--- src/rtl/mbgd_dot_gen_pkg.sv ---
// Shared MBGD definitions used by the dot-product producer and the adder stage.
// Latency: none (types, constants and a pure helper function only).
// Backpressure: not applicable.
package mbgd_pkg;

    // Default geometry of one MBGD row.
    localparam int DEF_N     = 8;
    localparam int DEF_N_BIT = 3;
    localparam int DEF_DW    = 8;

    // Width of one product slice on the dot_products bus.
    localparam int PW = 2 * DEF_DW;

    // Producer FSM states.
    typedef enum logic [1:0] {
        IDLE = 2'd0,
        CALC = 2'd1,
        DONE = 2'd2
    } state_t;

    // Bit offset of slice i on a bus built from pw-bit slices.
    function automatic int slice_off(input int pw, input int i);
        return pw * i;
    endfunction

endpackage

--- src/rtl/mbgd_dot_gen_if.sv ---
// Row-in / products-out bus between the row source, the dot generator and the adder.
// Latency: none (wires only).
// Backpressure: in_valid/in_ready on the row side, out_valid/out_ready on the product side.
interface mbgd_dot_gen_if
    import mbgd_pkg::*;
#(
    parameter int N  = DEF_N,
    parameter int DW = DEF_DW
);

    logic                  in_valid;
    logic                  in_ready;
    logic [DW*N-1:0]       x_row;
    logic [DW*N-1:0]       w_row;
    logic                  abort;
    logic                  out_valid;
    logic                  out_ready;
    logic [2*DW*N-1:0]     dot_products;
    logic                  busy;

    // Environment side: supplies rows and consumes products.
    modport master (
        output in_valid, x_row, w_row, abort, out_ready,
        input  in_ready, out_valid, dot_products, busy
    );

    // Dot generator side.
    modport slave (
        input  in_valid, x_row, w_row, abort, out_ready,
        output in_ready, out_valid, dot_products, busy
    );

endinterface

--- src/rtl/mbgd_dot_gen_mult.sv ---
// Unsigned DW x DW -> 2*DW multiplier, exact product.
// Latency: combinational.
// Backpressure: none.
module mbgd_mult #(
    parameter int DW = 8
) (
    input  logic [DW-1:0]   a,
    input  logic [DW-1:0]   b,
    output logic [2*DW-1:0] p
);

    localparam int PWL = 2 * DW;

    // Operands are widened first so the full product is kept.
    assign p = PWL'(a) * PWL'(b);

endmodule

--- src/rtl/mbgd_dot_gen.sv ---
// Serial elementwise x*w for one row, packed onto the dot_products bus for the adder.
// Latency: accept at edge T0, slice i written at T0+1+i, out_valid high after T0+N.
// Backpressure: one row at a time; products held stable with out_valid until out_ready.
module mbgd_dot_gen
    import mbgd_pkg::*;
#(
    parameter int N     = DEF_N,
    parameter int N_bit = DEF_N_BIT,
    parameter int DW    = DEF_DW
) (
    input  logic          clk,
    input  logic          resetn,
    mbgd_dot_gen_if.slave bus
);

    localparam int               PWL  = 2 * DW;
    localparam logic [N_bit-1:0] LAST = N_bit'(N - 1);

    state_t                  state_q;
    state_t                  state_d;
    logic [N_bit-1:0]        idx;
    logic [N-1:0][DW-1:0]    x_hold;
    logic [N-1:0][DW-1:0]    w_hold;
    logic [N-1:0][PWL-1:0]   dot_q;
    logic [DW-1:0]           x_sel;
    logic [DW-1:0]           w_sel;
    logic [PWL-1:0]          prod;
    logic                    accept;
    logic                    step;
    logic                    last;

    // abort overrides both a new-row accept and a CALC step on the same edge.
    assign accept = (state_q == IDLE) && bus.in_valid && !bus.abort;
    assign step   = (state_q == CALC) && !bus.abort;
    assign last   = (idx == LAST);

    // State register.
    always_ff @(posedge clk or negedge resetn) begin
        if (!resetn) begin
            state_q <= IDLE;
        end else begin
            state_q <= state_d;
        end
    end

    // Next-state: abort returns to IDLE from anywhere; CALC exits on the last index.
    always_comb begin
        state_d = state_q;
        case (state_q)
            IDLE: if (accept)                state_d = CALC;
            CALC: if (bus.abort)             state_d = IDLE;
                  else if (last)             state_d = DONE;
            DONE: if (bus.abort || bus.out_ready) state_d = IDLE;
            default:                         state_d = IDLE;
        endcase
    end

    // State-decoded handshake and status outputs.
    always_comb begin
        bus.in_ready  = 1'b0;
        bus.out_valid = 1'b0;
        bus.busy      = 1'b0;
        case (state_q)
            IDLE: bus.in_ready = 1'b1;
            CALC: bus.busy     = 1'b1;
            DONE: begin
                bus.busy      = 1'b1;
                bus.out_valid = 1'b1;
            end
            default: bus.in_ready = 1'b0;
        endcase
    end

    // Row capture, index walk and slice write; slices are left untouched outside CALC.
    always_ff @(posedge clk or negedge resetn) begin
        if (!resetn) begin
            x_hold <= '0;
            w_hold <= '0;
            dot_q  <= '0;
            idx    <= '0;
        end else begin
            if (accept) begin
                x_hold <= bus.x_row;
                w_hold <= bus.w_row;
            end
            if (step) begin
                dot_q[idx] <= prod;
            end
            // Index is cleared on accept, abort and CALC exit, so it never wraps.
            if (accept || bus.abort || (step && last)) begin
                idx <= '0;
            end else if (step) begin
                idx <= idx + 1'b1;
            end
        end
    end

    assign x_sel = x_hold[idx];
    assign w_sel = w_hold[idx];

    mbgd_mult #(
        .DW (DW)
    ) u_mult (
        .a (x_sel),
        .b (w_sel),
        .p (prod)
    );

    assign bus.dot_products = dot_q;

endmodule

--- src/flat_wrapper.sv ---
// flat-port wrapper written by rule: the top's interface ports become plain ports
module mbgd_dot_gen_flat import mbgd_pkg::*;
#(
    parameter int N     = DEF_N,
    parameter int N_bit = DEF_N_BIT,
    parameter int DW    = DEF_DW
)
  (clk, resetn, bus_in_valid, bus_x_row, bus_w_row, bus_abort, bus_out_ready, bus_in_ready, bus_out_valid, bus_dot_products, bus_busy);
  mbgd_dot_gen_if #(.N(N), .DW(DW)) bus_i ();
  input  logic clk;
  input  logic resetn;
  input wire logic [$bits(bus_i.in_valid)-1:0] bus_in_valid;
  input wire logic [$bits(bus_i.x_row)-1:0] bus_x_row;
  input wire logic [$bits(bus_i.w_row)-1:0] bus_w_row;
  input wire logic [$bits(bus_i.abort)-1:0] bus_abort;
  input wire logic [$bits(bus_i.out_ready)-1:0] bus_out_ready;
  output wire logic [$bits(bus_i.in_ready)-1:0] bus_in_ready;
  output wire logic [$bits(bus_i.out_valid)-1:0] bus_out_valid;
  output wire logic [$bits(bus_i.dot_products)-1:0] bus_dot_products;
  output wire logic [$bits(bus_i.busy)-1:0] bus_busy;
  assign bus_i.in_valid = bus_in_valid;
  assign bus_i.x_row = bus_x_row;
  assign bus_i.w_row = bus_w_row;
  assign bus_i.abort = bus_abort;
  assign bus_i.out_ready = bus_out_ready;
  assign bus_in_ready = bus_i.in_ready;
  assign bus_out_valid = bus_i.out_valid;
  assign bus_dot_products = bus_i.dot_products;
  assign bus_busy = bus_i.busy;
  mbgd_dot_gen #(.N(N), .N_bit(N_bit), .DW(DW)) u_core (.clk(clk), .resetn(resetn), .bus(bus_i));
endmodule
--- config.mk ---
export PLATFORM = asap7
export DESIGN_NAME = mbgd_dot_gen_flat
export DESIGN_NICKNAME = d
export VERILOG_FILES = /design/src/rtl/mbgd_dot_gen_pkg.sv /design/src/rtl/mbgd_dot_gen_if.sv /design/src/rtl/mbgd_dot_gen_mult.sv /design/src/rtl/mbgd_dot_gen.sv /design/src/flat_wrapper.sv
export SDC_FILE = /design/constraint.sdc
export NUM_CORES = 1
export LEC_CHECK = 0
export ABC_AREA = 1
export BUFFER_PORTS_ARGS = -buffer_cell BUFx4_ASAP7_75t_R
export CAP_MARGIN = 20
export CORE_ASPECT_RATIO = 1.5
export CORE_MARGIN = 1
export CORE_UTILIZATION = 54
export CORNER = BC
export CTS_CLUSTER_DIAMETER = 5
export DETAILED_ROUTE_END_ITERATION = 10
export HOLD_SLACK_MARGIN = 10.0
export PLACE_DENSITY_LB_ADDON = 0.1
export SLEW_MARGIN = 10
export SYNTH_ARGS = -nofsm -noshare
export SYNTH_HDL_FRONTEND = slang
export SYNTH_SLANG_ARGS = --single-unit
export TNS_END_PERCENT = 1
--- constraint.sdc ---
# times in ps, capacitances in fF
create_clock -name clk -period 640 [get_ports clk]
set_input_delay 96 -clock clk [delete_from_list [all_inputs] [get_ports clk]]
set_output_delay 96 -clock clk [all_outputs]
set_load 0.5 [all_outputs]
==> flow_metrics.py, run 1 <==
metrics = {
    "outcome": {
        "result_of_the_run": "finished, violations left",
        "failed_checks": "slew limit",
    },
    "floorplan": {
        "die_height_um": 26.9,
        "floorplan.initialDensity_pct": 54.3,
        "core-area_um2": 412,
        "dieArea_um2": 501,
        "num_rows": 92,
        "ioPinCount": 264,
        "die_w_um": 18.6,
    },
    "layout": {
        "final_nets": 2372,
        "fillCellCount": 2239,
        "antenna-diode-count": 0,
        "instances_no_fill": 2411,
        "drive_gt1_share_pct": 20.9,
        "area.growth.synth_to_final_pct": 23.8,
    },
    "setup_path": {
        "worstSetupEndpoint": "u_core.bus.dot_products[77]",
        "r2r_cells": 27,
        "setup.worst_path.start": "u_core.idx[0]",
        "critical_path_cell_count": 27,
        "worstPathMaxFanout": 26,
        "worst_path_largest_cell_delay_ps": 55,
        "r2r-start": "u_core.idx[0]",
        "critical_path.n_buffers_inverters": 8,
        "criticalPathCategory": "reg -> reg",
        "path_delay_family": "buffers and inverters",
        "critPathSlowestCell": "DFFASRHQNx1_ASAP7_75t_R",
        "rrSetupSlack_ps": 13,
        "worst-endpoint-required_ps": 695,
        "critical_path.startpoint_type": "flip-flop",
        "critPathMostFrequentCell": "INVx1_ASAP7_75t_R",
        "end_kind": "flip-flop",
        "crit-reg2reg-capture": "u_core.bus.dot_products[77]",
        "critPathArrivalTime_ps": 682,
    },
    "power": {
        "cellPowerDensity_nw_per_um2": 10400,
        "power_switching_mw": 1.19,
        "vdd.ir_drop.worst_mv": 5.80,
        "switching_share_pct": 41.5,
        "power.share.combinational_pct": 49.5,
        "power.share.sequential_pct": 24.5,
        "clock_power_share_pct": 25.9,
        "internal-power_mw": 1.68,
        "leakage_nw": 151,
    },
    "synth": {
        "post_synthesis_register_bit_count": 261,
        "synth-warning-count": 1,
        "synth_top_area_cell": "DFFASRHQNx1_ASAP7_75t_R",
        "post_synth_instance_area_um2": 224,
        "netlist_top_cells_count": "INVx1_ASAP7_75t_R, AO21x1_ASAP7_75t_R, DFFASRHQNx1_ASAP7_75t_R",
        "synthCells": 1717,
        "yosys-top-cells-area": "DFFASRHQNx1_ASAP7_75t_R, AO21x1_ASAP7_75t_R, NOR2x1_ASAP7_75t_R",
        "synthMostInstantiatedCell": "INVx1_ASAP7_75t_R",
        "synth_top_area_share_pct": 44.2,
        "post_synth.cell_area_avg_um2": 0.130,
        "seq_area_frac_synth_pct": 44.2,
        "synth_cell_types": 37,
        "synth_flop_cell": "DFFASRHQNx1_ASAP7_75t_R",
        "asyncSetResetFlopFracSynth_pct": 100,
    },
    "global_route": {
        "grt_max_degree": 109,
        "track_usage_pct": 12.0,
        "first_global_vias": 14700,
        "grt_overflow": 0,
        "global_route_wire_length_before_repair_um": 7820,
    },
    "timing": {
        "report.final.setup_viol": 0,
        "timing.max_slew.rel_slack_pct": -10.3,
        "slew_violations": 40,
        "worst_tran_pin_value_ps": 353,
        "hold_violations": 0,
        "finalCriticalPeriod_ps": 627,
        "layout_worst_path_cycle_share_pct": 98.0,
        "maxClockFrequency_ghz": 1.60,
        "clock_skew_ps": 12.0,
        "postLayoutSetupSlackWorst_ps": 13.1,
    },
    "placement": {
        "dp_hpwl_um": 3870,
        "gp_routability_congestion": 0.619,
        "placedCellCount": 2354,
        "dp_worst_setup_slack_ps": 14.5,
        "place.port_buffers": 263,
    },
    "clock_network": {
        "clk_latency_ps": 78,
        "tritoncts": "built",
        "clock_path_buffers": 3,
        "numClockSinks": 261,
        "h-tree-depth": 1,
        "cts_root_buf": "BUFx8_ASAP7_75t_R",
        "cts_inserted_buffers": 26,
        "clk_pin_slew_ps": 13,
        "holdBufCountCts": 0,
    },
    "job": {
        "maxCapViolCount": 0,
    },
    "routing": {
        "ant_nets": 0,
        "first_iter_violations": 421,
        "via_density_per_instance": 6.62,
        "vias": 16000,
        "drc_errors": 0,
        "wl_per_cell_um": 2.09,
        "wirelength_um": 5050,
        "first_pass_iters": 4,
    },
    "hold_path": {
        "worst_hold_path_type": "in -> async",
    },
}
power groups by stage:
stage / Sequential [mW] / Clock (mW) / Combinational (mW)
5_1_grt: 0.710 / 0.768 / 1.49
4_1_cts: 0.705 / 0.748 / 1.38
6_report: 0.705 / 0.744 / 1.42
3_5_place_dp: 0.715 / 0 / 1.38
3_3_place_gp: 0.715 / 0 / 1.37
2_1_floorplan: 0.706 / 0 / 1.10
through the flow:
stage / setup TNS (ps) / util [%] / hold slack, ps / cell area (µm²) / total power, mW
CTS: 0 / 66.8 / 34.0 / 275 / 2.84
global route: -3.13 / 67.3 / 26.2 / 277 / 2.97
finish: 0 / 67.3 / 23.7 / 277 / 2.87
floorplan: 0 / - / 45.8 / 235 / 1.81
detailed placement: 0 / 63.6 / 47.6 / 262 / 2.09
global placement: 0 / 63.6 / 47.4 / 262 / 2.08
flip-flops by register name, summed over array words and instances, names as in the netlist:
| name | flops |
|---|---|
| u_core.w_hold | 64 |
| u_core.idx | 3 |
| u_core.x_hold | 64 |
| u_core.state_q | 2 |
| u_core.bus.dot_products | 128 |
routing by layer:
metal,global-route usage (%),wire length (µm),vias up,share of wire [%]
M7,0,0,-,0
M6,0,0,0,0
M5,3.00,178,0,3.5
M4,2.87,568,136,11
M3,25.7,2600,1026,51
M2,27.2,1700,8802,34
M1,-,-,5994,-
layout make-up:
type / instances / area (µm²) / share of cell area [%]
Inverter: 329 / 14.6 / 5.25
Multi-Input combinational cell: 1033 / 103 / 37.2
Tie cell: 261 / 11.4 / 4.12
Timing Repair Buffer: 295 / 30.7 / 11.1
Clock inverter: 15 / 3.60 / 1.30
Sequential cell: 261 / 98.9 / 35.7
Clock buffer: 33 / 9.42 / 3.40
Tap cell: 184 / 5.37 / 1.94
cell usage in the layout, fill, tap and decap left out, drive strengths merged, types with 3 or more instances in the layout:
master / synthesis / final
CKINVDC: 0 / 9
AO22: 5 / 5
OAI21: 45 / 45
AOI21: 69 / 69
TIEHI: 1 / 261
OAI22: 3 / 3
INV: 329 / 335
XNOR2: 12 / 12
FA: 32 / 32
NAND2: 119 / 119
AO221: 4 / 4
AO32: 5 / 5
AOI22: 4 / 4
OA21: 14 / 14
XOR2: 23 / 23
NOR2: 243 / 243
AND2: 39 / 39
BUF: 93 / 328
AND3: 104 / 104
AO21: 302 / 302
DFFASRHQN: 261 / 261
worst min-delay path by stage:
stage                                              end  slack, ps
after floorplan                      u_core.x_hold[20]         46
after global placement     u_core.bus.dot_products[99]         47
after detailed placement  u_core.bus.dot_products[110]         48
after CTS                            u_core.w_hold[21]         34
after global routing      u_core.bus.dot_products[116]         26
final                     u_core.bus.dot_products[116]         24
worst register-to-register path: stages, from the launching register on:
cell and delay, ps:
DFFASRHQNx1_ASAP7_75t_R 55, BUFx6f_ASAP7_75t_R 28, BUFx6f_ASAP7_75t_R 42, AO21x1_ASAP7_75t_R 24
AO21x1_ASAP7_75t_R 15, AO21x1_ASAP7_75t_R 19, NAND2x2_ASAP7_75t_R 19, AND2x2_ASAP7_75t_R 21
FAx1_ASAP7_75t_R 30, INVx1_ASAP7_75t_R 14, XOR2x2_ASAP7_75t_R 29, FAx1_ASAP7_75t_R 29
INVx1_ASAP7_75t_R 14, FAx1_ASAP7_75t_R 55, INVx1_ASAP7_75t_R 22, FAx1_ASAP7_75t_R 18
INVx1_ASAP7_75t_R 13, AND3x1_ASAP7_75t_R 19, OA21x2_ASAP7_75t_R 18, AOI211x1_ASAP7_75t_R 15
NOR2x1_ASAP7_75t_R 14, NAND2x1_ASAP7_75t_R 8, INVx1_ASAP7_75t_R 8, AOI21x1_ASAP7_75t_R 14
AOI21x1_ASAP7_75t_R 20, BUFx6f_ASAP7_75t_R 19, OAI21x1_ASAP7_75t_R 10, NAND2x1_ASAP7_75t_R 12
timing repair:
item,CTS,global route
gates resized for setup,0,6
setup buffers,0,6
setup endpoints to repair,0,24
cell families (layout without fill, tap and decap cells):
kind of cell | after synthesis | in the layout | share of synthesized area (%)
xor gates and xnor gates | 35 | 35 | 2.52
buffers and inverters | 422 | 672 | 9.89
and+or+nand+nor | 511 | 511 | 20.5
other | 1 | 261 | 0.0196
AOI/OAI and AO/OA | 453 | 453 | 19.8
DFF | 261 | 261 | 44.2
adders and majority gates | 34 | 34 | 3.04
Power figures use the tool's default switching activity.
==> run 2: changes to the inputs <==
- RECOVER_POWER: unset -> 25
==> flow_metrics.py, run 2 (same netlist as run 1, synthesis figures left out) <==
metrics = {
    "placement": {
        "dp_hpwl_um": 3870,
        "dpl-instance-area_um2": 262,
        "gp_routability_congestion": 0.619,
        "place.port_buffers": 263,
    },
    "outcome": {
        "result_of_the_run": "finished, violations left",
        "failed_checks": "capacitance limit, slew limit",
    },
    "floorplan": {
        "die_height_um": 26.9,
        "die_w_um": 18.6,
        "floorplan.initialDensity_pct": 54.3,
        "ioPinCount": 264,
        "num_rows": 92,
        "dieArea_um2": 501,
        "core-area_um2": 412,
    },
    "power": {
        "leakage_nw": 151,
        "vdd.ir_drop.worst_mv": 5.80,
        "cellPowerDensity_nw_per_um2": 10400,
        "design_power_total_mw": 2.87,
    },
    "clock_network": {
        "holdBufCountCts": 0,
        "clock_path_buffers": 3,
        "cts_inserted_buffers": 26,
        "tritoncts": "built",
        "h-tree-depth": 1,
        "clk_latency_ps": 78,
        "clk_pin_slew_ps": 16,
        "numClockSinks": 261,
        "cts_root_buf": "BUFx8_ASAP7_75t_R",
    },
    "setup_path": {
        "critPathArrivalTime_ps": 682,
        "rrSetupSlack_ps": 13,
        "r2r-start": "u_core.idx[0]",
        "worst-endpoint-required_ps": 695,
        "critical_path.startpoint_type": "flip-flop",
        "end_kind": "flip-flop",
        "crit-reg2reg-capture": "u_core.bus.dot_products[77]",
        "worstPathMaxFanout": 26,
        "setup.worst_path.start": "u_core.idx[0]",
        "criticalPathCategory": "reg -> reg",
        "r2r_cells": 27,
    },
    "global_route": {
        "first_global_vias": 14700,
        "grt_overflow": 0,
        "global_route_wire_length_before_repair_um": 7820,
        "track_usage_pct": 12.0,
        "grt_max_degree": 109,
    },
    "layout": {
        "commonest_non_fill_non_tap_cell_in_the_layout": "INVx1_ASAP7_75t_R",
        "final_nets": 2372,
        "drive_gt1_share_pct": 20.9,
        "antenna-diode-count": 0,
        "final_cell_mix": "INVx1_ASAP7_75t_R, AO21x1_ASAP7_75t_R, BUFx4_ASAP7_75t_R",
        "fin_util_pct": 67.2,
        "area.growth.synth_to_final_pct": 23.8,
        "largest_reg_flops": 128,
        "finish.instance_area_um2": 277,
    },
    "routing": {
        "first_pass_iters": 4,
        "vias": 16000,
        "first_iter_violations": 421,
        "drc_errors": 0,
        "via_density_per_instance": 6.62,
        "wl_per_cell_um": 2.09,
        "ant_nets": 0,
        "wirelength_um": 5050,
    },
    "timing": {
        "finalCriticalPeriod_ps": 627,
        "timing.max_slew.rel_slack_pct": -46.8,
        "layout_worst_path_cycle_share_pct": 98.0,
        "maxClockFrequency_ghz": 1.60,
        "report.final.setup_viol": 0,
        "hold_violations": 0,
        "fin_tns_setup_ps": 0,
        "worst_tran_pin_value_ps": 470,
        "slew_violations": 209,
        "clock_skew_ps": 12.0,
    },
    "hold_path": {
        "timing.hold.worst.start": "bus_w_row[32]",
        "timing.hold.worst_endpoint": "u_core.w_hold[32]",
        "worst_hold_path_type": "in -> reg",
        "whs_path_depth": 2,
    },
    "job": {
        "maxCapViolCount": 2,
    },
}
==> run 2: cell count changes in the layout (fill, tap and decap cells not counted) <==
cell and delta:
BUFx2_ASAP7_75t_R +2, BUFx5_ASAP7_75t_R -1, BUFx6f_ASAP7_75t_R -1
==> run 2: repair_timing <==
action | CTS | global route
setup buffers | 0 | 6
setup endpoints to repair | 0 | 24
resized for setup | 0 | 6
==> run 2: how the worst max path moves through the flow <==
stage	slack (ps)	end
floorplan	47	u_core.bus.dot_products[61]
global placement	27	u_core.bus.dot_products[109]
detailed placement	15	u_core.bus.dot_products[29]
CTS	4	u_core.bus.dot_products[77]
global route	-1	u_core.bus.dot_products[30]
finish	13	u_core.bus.dot_products[77]
==> run 2: power breakdown <==
| part | internal [mW] | switching (mW) | total [mW] |
|---|---|---|---|
| clock | 0.444 | 0.300 | 0.744 |
| sequential | 0.647 | 0.0593 | 0.706 |
| combinational | 0.589 | 0.833 | 1.42 |
==> run 2: worst max-delay path: stages (launching register included) <==
cell                     delay, ps
DFFASRHQNx1_ASAP7_75t_R         55
BUFx6f_ASAP7_75t_R              27
BUFx6f_ASAP7_75t_R              31
AO21x1_ASAP7_75t_R              21
AO21x1_ASAP7_75t_R              15
AO21x1_ASAP7_75t_R              19
NAND2x2_ASAP7_75t_R             19
AND2x2_ASAP7_75t_R              20
FAx1_ASAP7_75t_R                30
INVx1_ASAP7_75t_R               14
XOR2x2_ASAP7_75t_R              29
FAx1_ASAP7_75t_R                29
INVx1_ASAP7_75t_R               14
FAx1_ASAP7_75t_R                54
INVx1_ASAP7_75t_R               22
FAx1_ASAP7_75t_R                18
INVx1_ASAP7_75t_R               13
AND3x1_ASAP7_75t_R              19
OA21x2_ASAP7_75t_R              18
AOI211x1_ASAP7_75t_R            14
NOR2x1_ASAP7_75t_R              14
NAND2x1_ASAP7_75t_R              7
INVx1_ASAP7_75t_R                8
AOI21x1_ASAP7_75t_R             13
AOI21x1_ASAP7_75t_R             19
BUFx6f_ASAP7_75t_R              19
OAI21x1_ASAP7_75t_R              8
NAND2x1_ASAP7_75t_R             12
==> run 2: stage by stage <==
step,setup WS [ps],std cells,hold slack [ps]
5_1_grt,-1.38,2411,35.0
6_report,13.1,2411,36.7
2_1_floorplan,46.8,1977,45.8
4_1_cts,4.49,2402,34.0
3_5_place_dp,14.5,2354,47.6
3_3_place_gp,26.8,2354,47.4
==> run 2: routing by layer <==
layer,global-route usage (%),vias up,wire length [µm]
M1,-,5994,-
M6,0,0,0
M7,0,-,0
M5,3.00,0,178
M4,2.87,136,569
M2,27.2,8800,1700
M3,25.7,1029,2600
==> run 2: cell type report <==
| cell class | count | area, µm² |
|---|---|---|
| clock buffers | 33 | 9.42 |
| clock inverters | 15 | 3.60 |
| fillers | 2239 | 135 |
| inverters | 329 | 14.6 |
| multi-input cells | 1033 | 103 |
| flip-flops and latches | 261 | 98.9 |
| well taps | 184 | 5.37 |
| tie cells | 261 | 11.4 |
| repair buffers | 295 | 30.6 |
==> run 3: changes to the inputs <==
- clock period: 640 -> 730 ps (I/O delays scaled with it)
==> flow_metrics.py, run 3 (same netlist as run 1, synthesis figures left out) <==
metrics = {
    "global_route": {
        "first_global_vias": 14700,
        "grt_overflow": 0,
        "global_route_wire_length_before_repair_um": 7740,
        "track_usage_pct": 11.8,
        "grt_max_degree": 105,
    },
    "routing": {
        "wl_per_cell_um": 2.05,
        "vias": 15900,
        "ant_nets": 0,
        "via_density_per_instance": 6.63,
        "first_iter_violations": 309,
        "first_pass_iters": 3,
        "drc_errors": 0,
        "wirelength_um": 4910,
    },
    "setup_path": {
        "end_kind": "flip-flop",
        "criticalPathCategory": "reg -> reg",
        "critPathSlowestCell": "NOR2x1_ASAP7_75t_R",
        "worst_path_largest_cell_delay_ps": 57,
        "critPathArrivalTime_ps": 732,
        "path_delay_family": "compound AO/OA/AOI/OAI gates",
        "worstPathMaxFanout": 66,
        "critical_path.startpoint_type": "flip-flop",
        "worst-endpoint-required_ps": 788,
        "critical_path.n_buffers_inverters": 6,
    },
    "timing": {
        "timing.max_slew.rel_slack_pct": -43.7,
        "finalCriticalPeriod_ps": 674,
        "report.final.setup_viol": 0,
        "maxClockFrequency_ghz": 1.48,
        "hold_violations": 0,
        "slew_violations": 207,
        "layout_worst_path_cycle_share_pct": 92.3,
        "fin_tns_setup_ps": 0,
        "clock_skew_ps": 8.06,
        "grt_setup_unrepaired": "no",
        "worst_tran_pin_value_ps": 460,
        "smallest_hold_slack_ps": 47.8,
    },
    "clock_network": {
        "holdBufCountCts": 0,
        "numClockSinks": 261,
        "clk_pin_slew_ps": 11,
        "clock_path_buffers": 3,
        "post-cts-setup-buffers": 0,
        "clk_latency_ps": 74,
        "cts_root_buf": "BUFx8_ASAP7_75t_R",
        "count_of_cells_resized_by_post_cts_repair": 0,
        "tritoncts": "built",
        "h-tree-depth": 1,
        "cts_inserted_buffers": 27,
    },
    "floorplan": {
        "die_w_um": 18.6,
        "floorplan.initialDensity_pct": 54.3,
        "die_height_um": 26.9,
        "num_rows": 92,
        "ioPinCount": 264,
        "core-area_um2": 412,
        "dieArea_um2": 501,
    },
    "power": {
        "vdd.ir_drop.worst_mv": 5.40,
        "design_power_total_mw": 2.47,
        "leakage_nw": 148,
        "cellPowerDensity_nw_per_um2": 9000,
    },
    "hold_path": {
        "worst_hold_path_type": "reg -> reg",
    },
    "layout": {
        "area.growth.synth_to_final_pct": 22.7,
        "finish.instance_area_um2": 274,
        "commonest_non_fill_non_tap_cell_in_the_layout": "INVx1_ASAP7_75t_R",
        "antenna-diode-count": 0,
        "largest_reg_flops": 128,
        "final_nets": 2353,
        "fillCellCount": 2255,
        "instances_no_fill": 2393,
        "drive_gt1_share_pct": 20.1,
        "final_cell_mix": "INVx1_ASAP7_75t_R, AO21x1_ASAP7_75t_R, BUFx4_ASAP7_75t_R",
    },
    "placement": {
        "placedCellCount": 2341,
        "dp_hpwl_um": 3770,
        "gp_routability_congestion": 0.592,
        "dpl-instance-area_um2": 261,
        "place.port_buffers": 263,
    },
    "job": {
        "maxCapViolCount": 2,
    },
    "outcome": {
        "result_of_the_run": "finished, violations left",
        "failed_checks": "capacitance limit, slew limit",
    },
}
## run 3: cell count changes in the layout (fill, tap and decap cells not counted), sizes merged
| cell | previous run | this run |
|---|---|---|
| INV | 335 | 338 |
| BUF | 328 | 307 |
## run 3: tightest hold or removal path, stage by stage (launching register included)
cell,delay [ps]
DFFASRHQNx1_ASAP7_75t_R,37
INVx1_ASAP7_75t_R,7
AO21x1_ASAP7_75t_R,15
## run 3: area by class of cell
class | count | area (µm²) | area share [%]
inverter | 329 | 14.5 | 5.30
tap | 184 | 5.37 | 1.96
timing repair buffer | 275 | 28.4 | 10.3
sequential | 261 | 98.9 | 36.1
tie | 261 | 11.4 | 4.16
clock buffer | 32 | 9.21 | 3.36
multi-input combinational | 1033 | 103 | 37.4
clock inverter | 18 | 3.91 | 1.42
## run 3: path summary, 6_finish.rpt
kind	start	end	slack, ps	depth (start not counted)
hold reg to reg	u_core.bus.dot_products[88]	u_core.bus.dot_products[88]	48	2
hold / removal	u_core.bus.dot_products[88]	u_core.bus.dot_products[88]	48	2
setup reg to reg	u_core.idx[0]	u_core.bus.dot_products[45]	56	26
min in group asynchronous	resetn	u_core.bus.dot_products[21]	80	1
setup / recovery	u_core.idx[0]	u_core.bus.dot_products[45]	56	26
max in group asynchronous	resetn	u_core.x_hold[47]	396	2
## run 3: per-layer routing
layer	routed length, µm	GRT usage [%]	vias to the layer above
M7	0	0	-
M6	0	0	0
M5	181	3.13	0
M4	568	2.95	139
M3	2530	25.1	1076
M2	1640	26.7	8690
M1	-	-	5959
## run 3: power by group
group | leakage (nW) | internal [mW] | switching (mW)
registers | 29.5 | 0.567 | 0.0505
logic | 107 | 0.483 | 0.716
clock network | 11.1 | 0.382 | 0.270
total | 148 | 1.43 | 1.04
## run 3: stage by stage
stage	utilization, %	worst slack, ps
finish	66.6	56.5
global route	66.6	24.0
CTS	66.5	51.1
detailed placement	63.3	54.5
global placement	63.3	64.8
floorplan	-	137
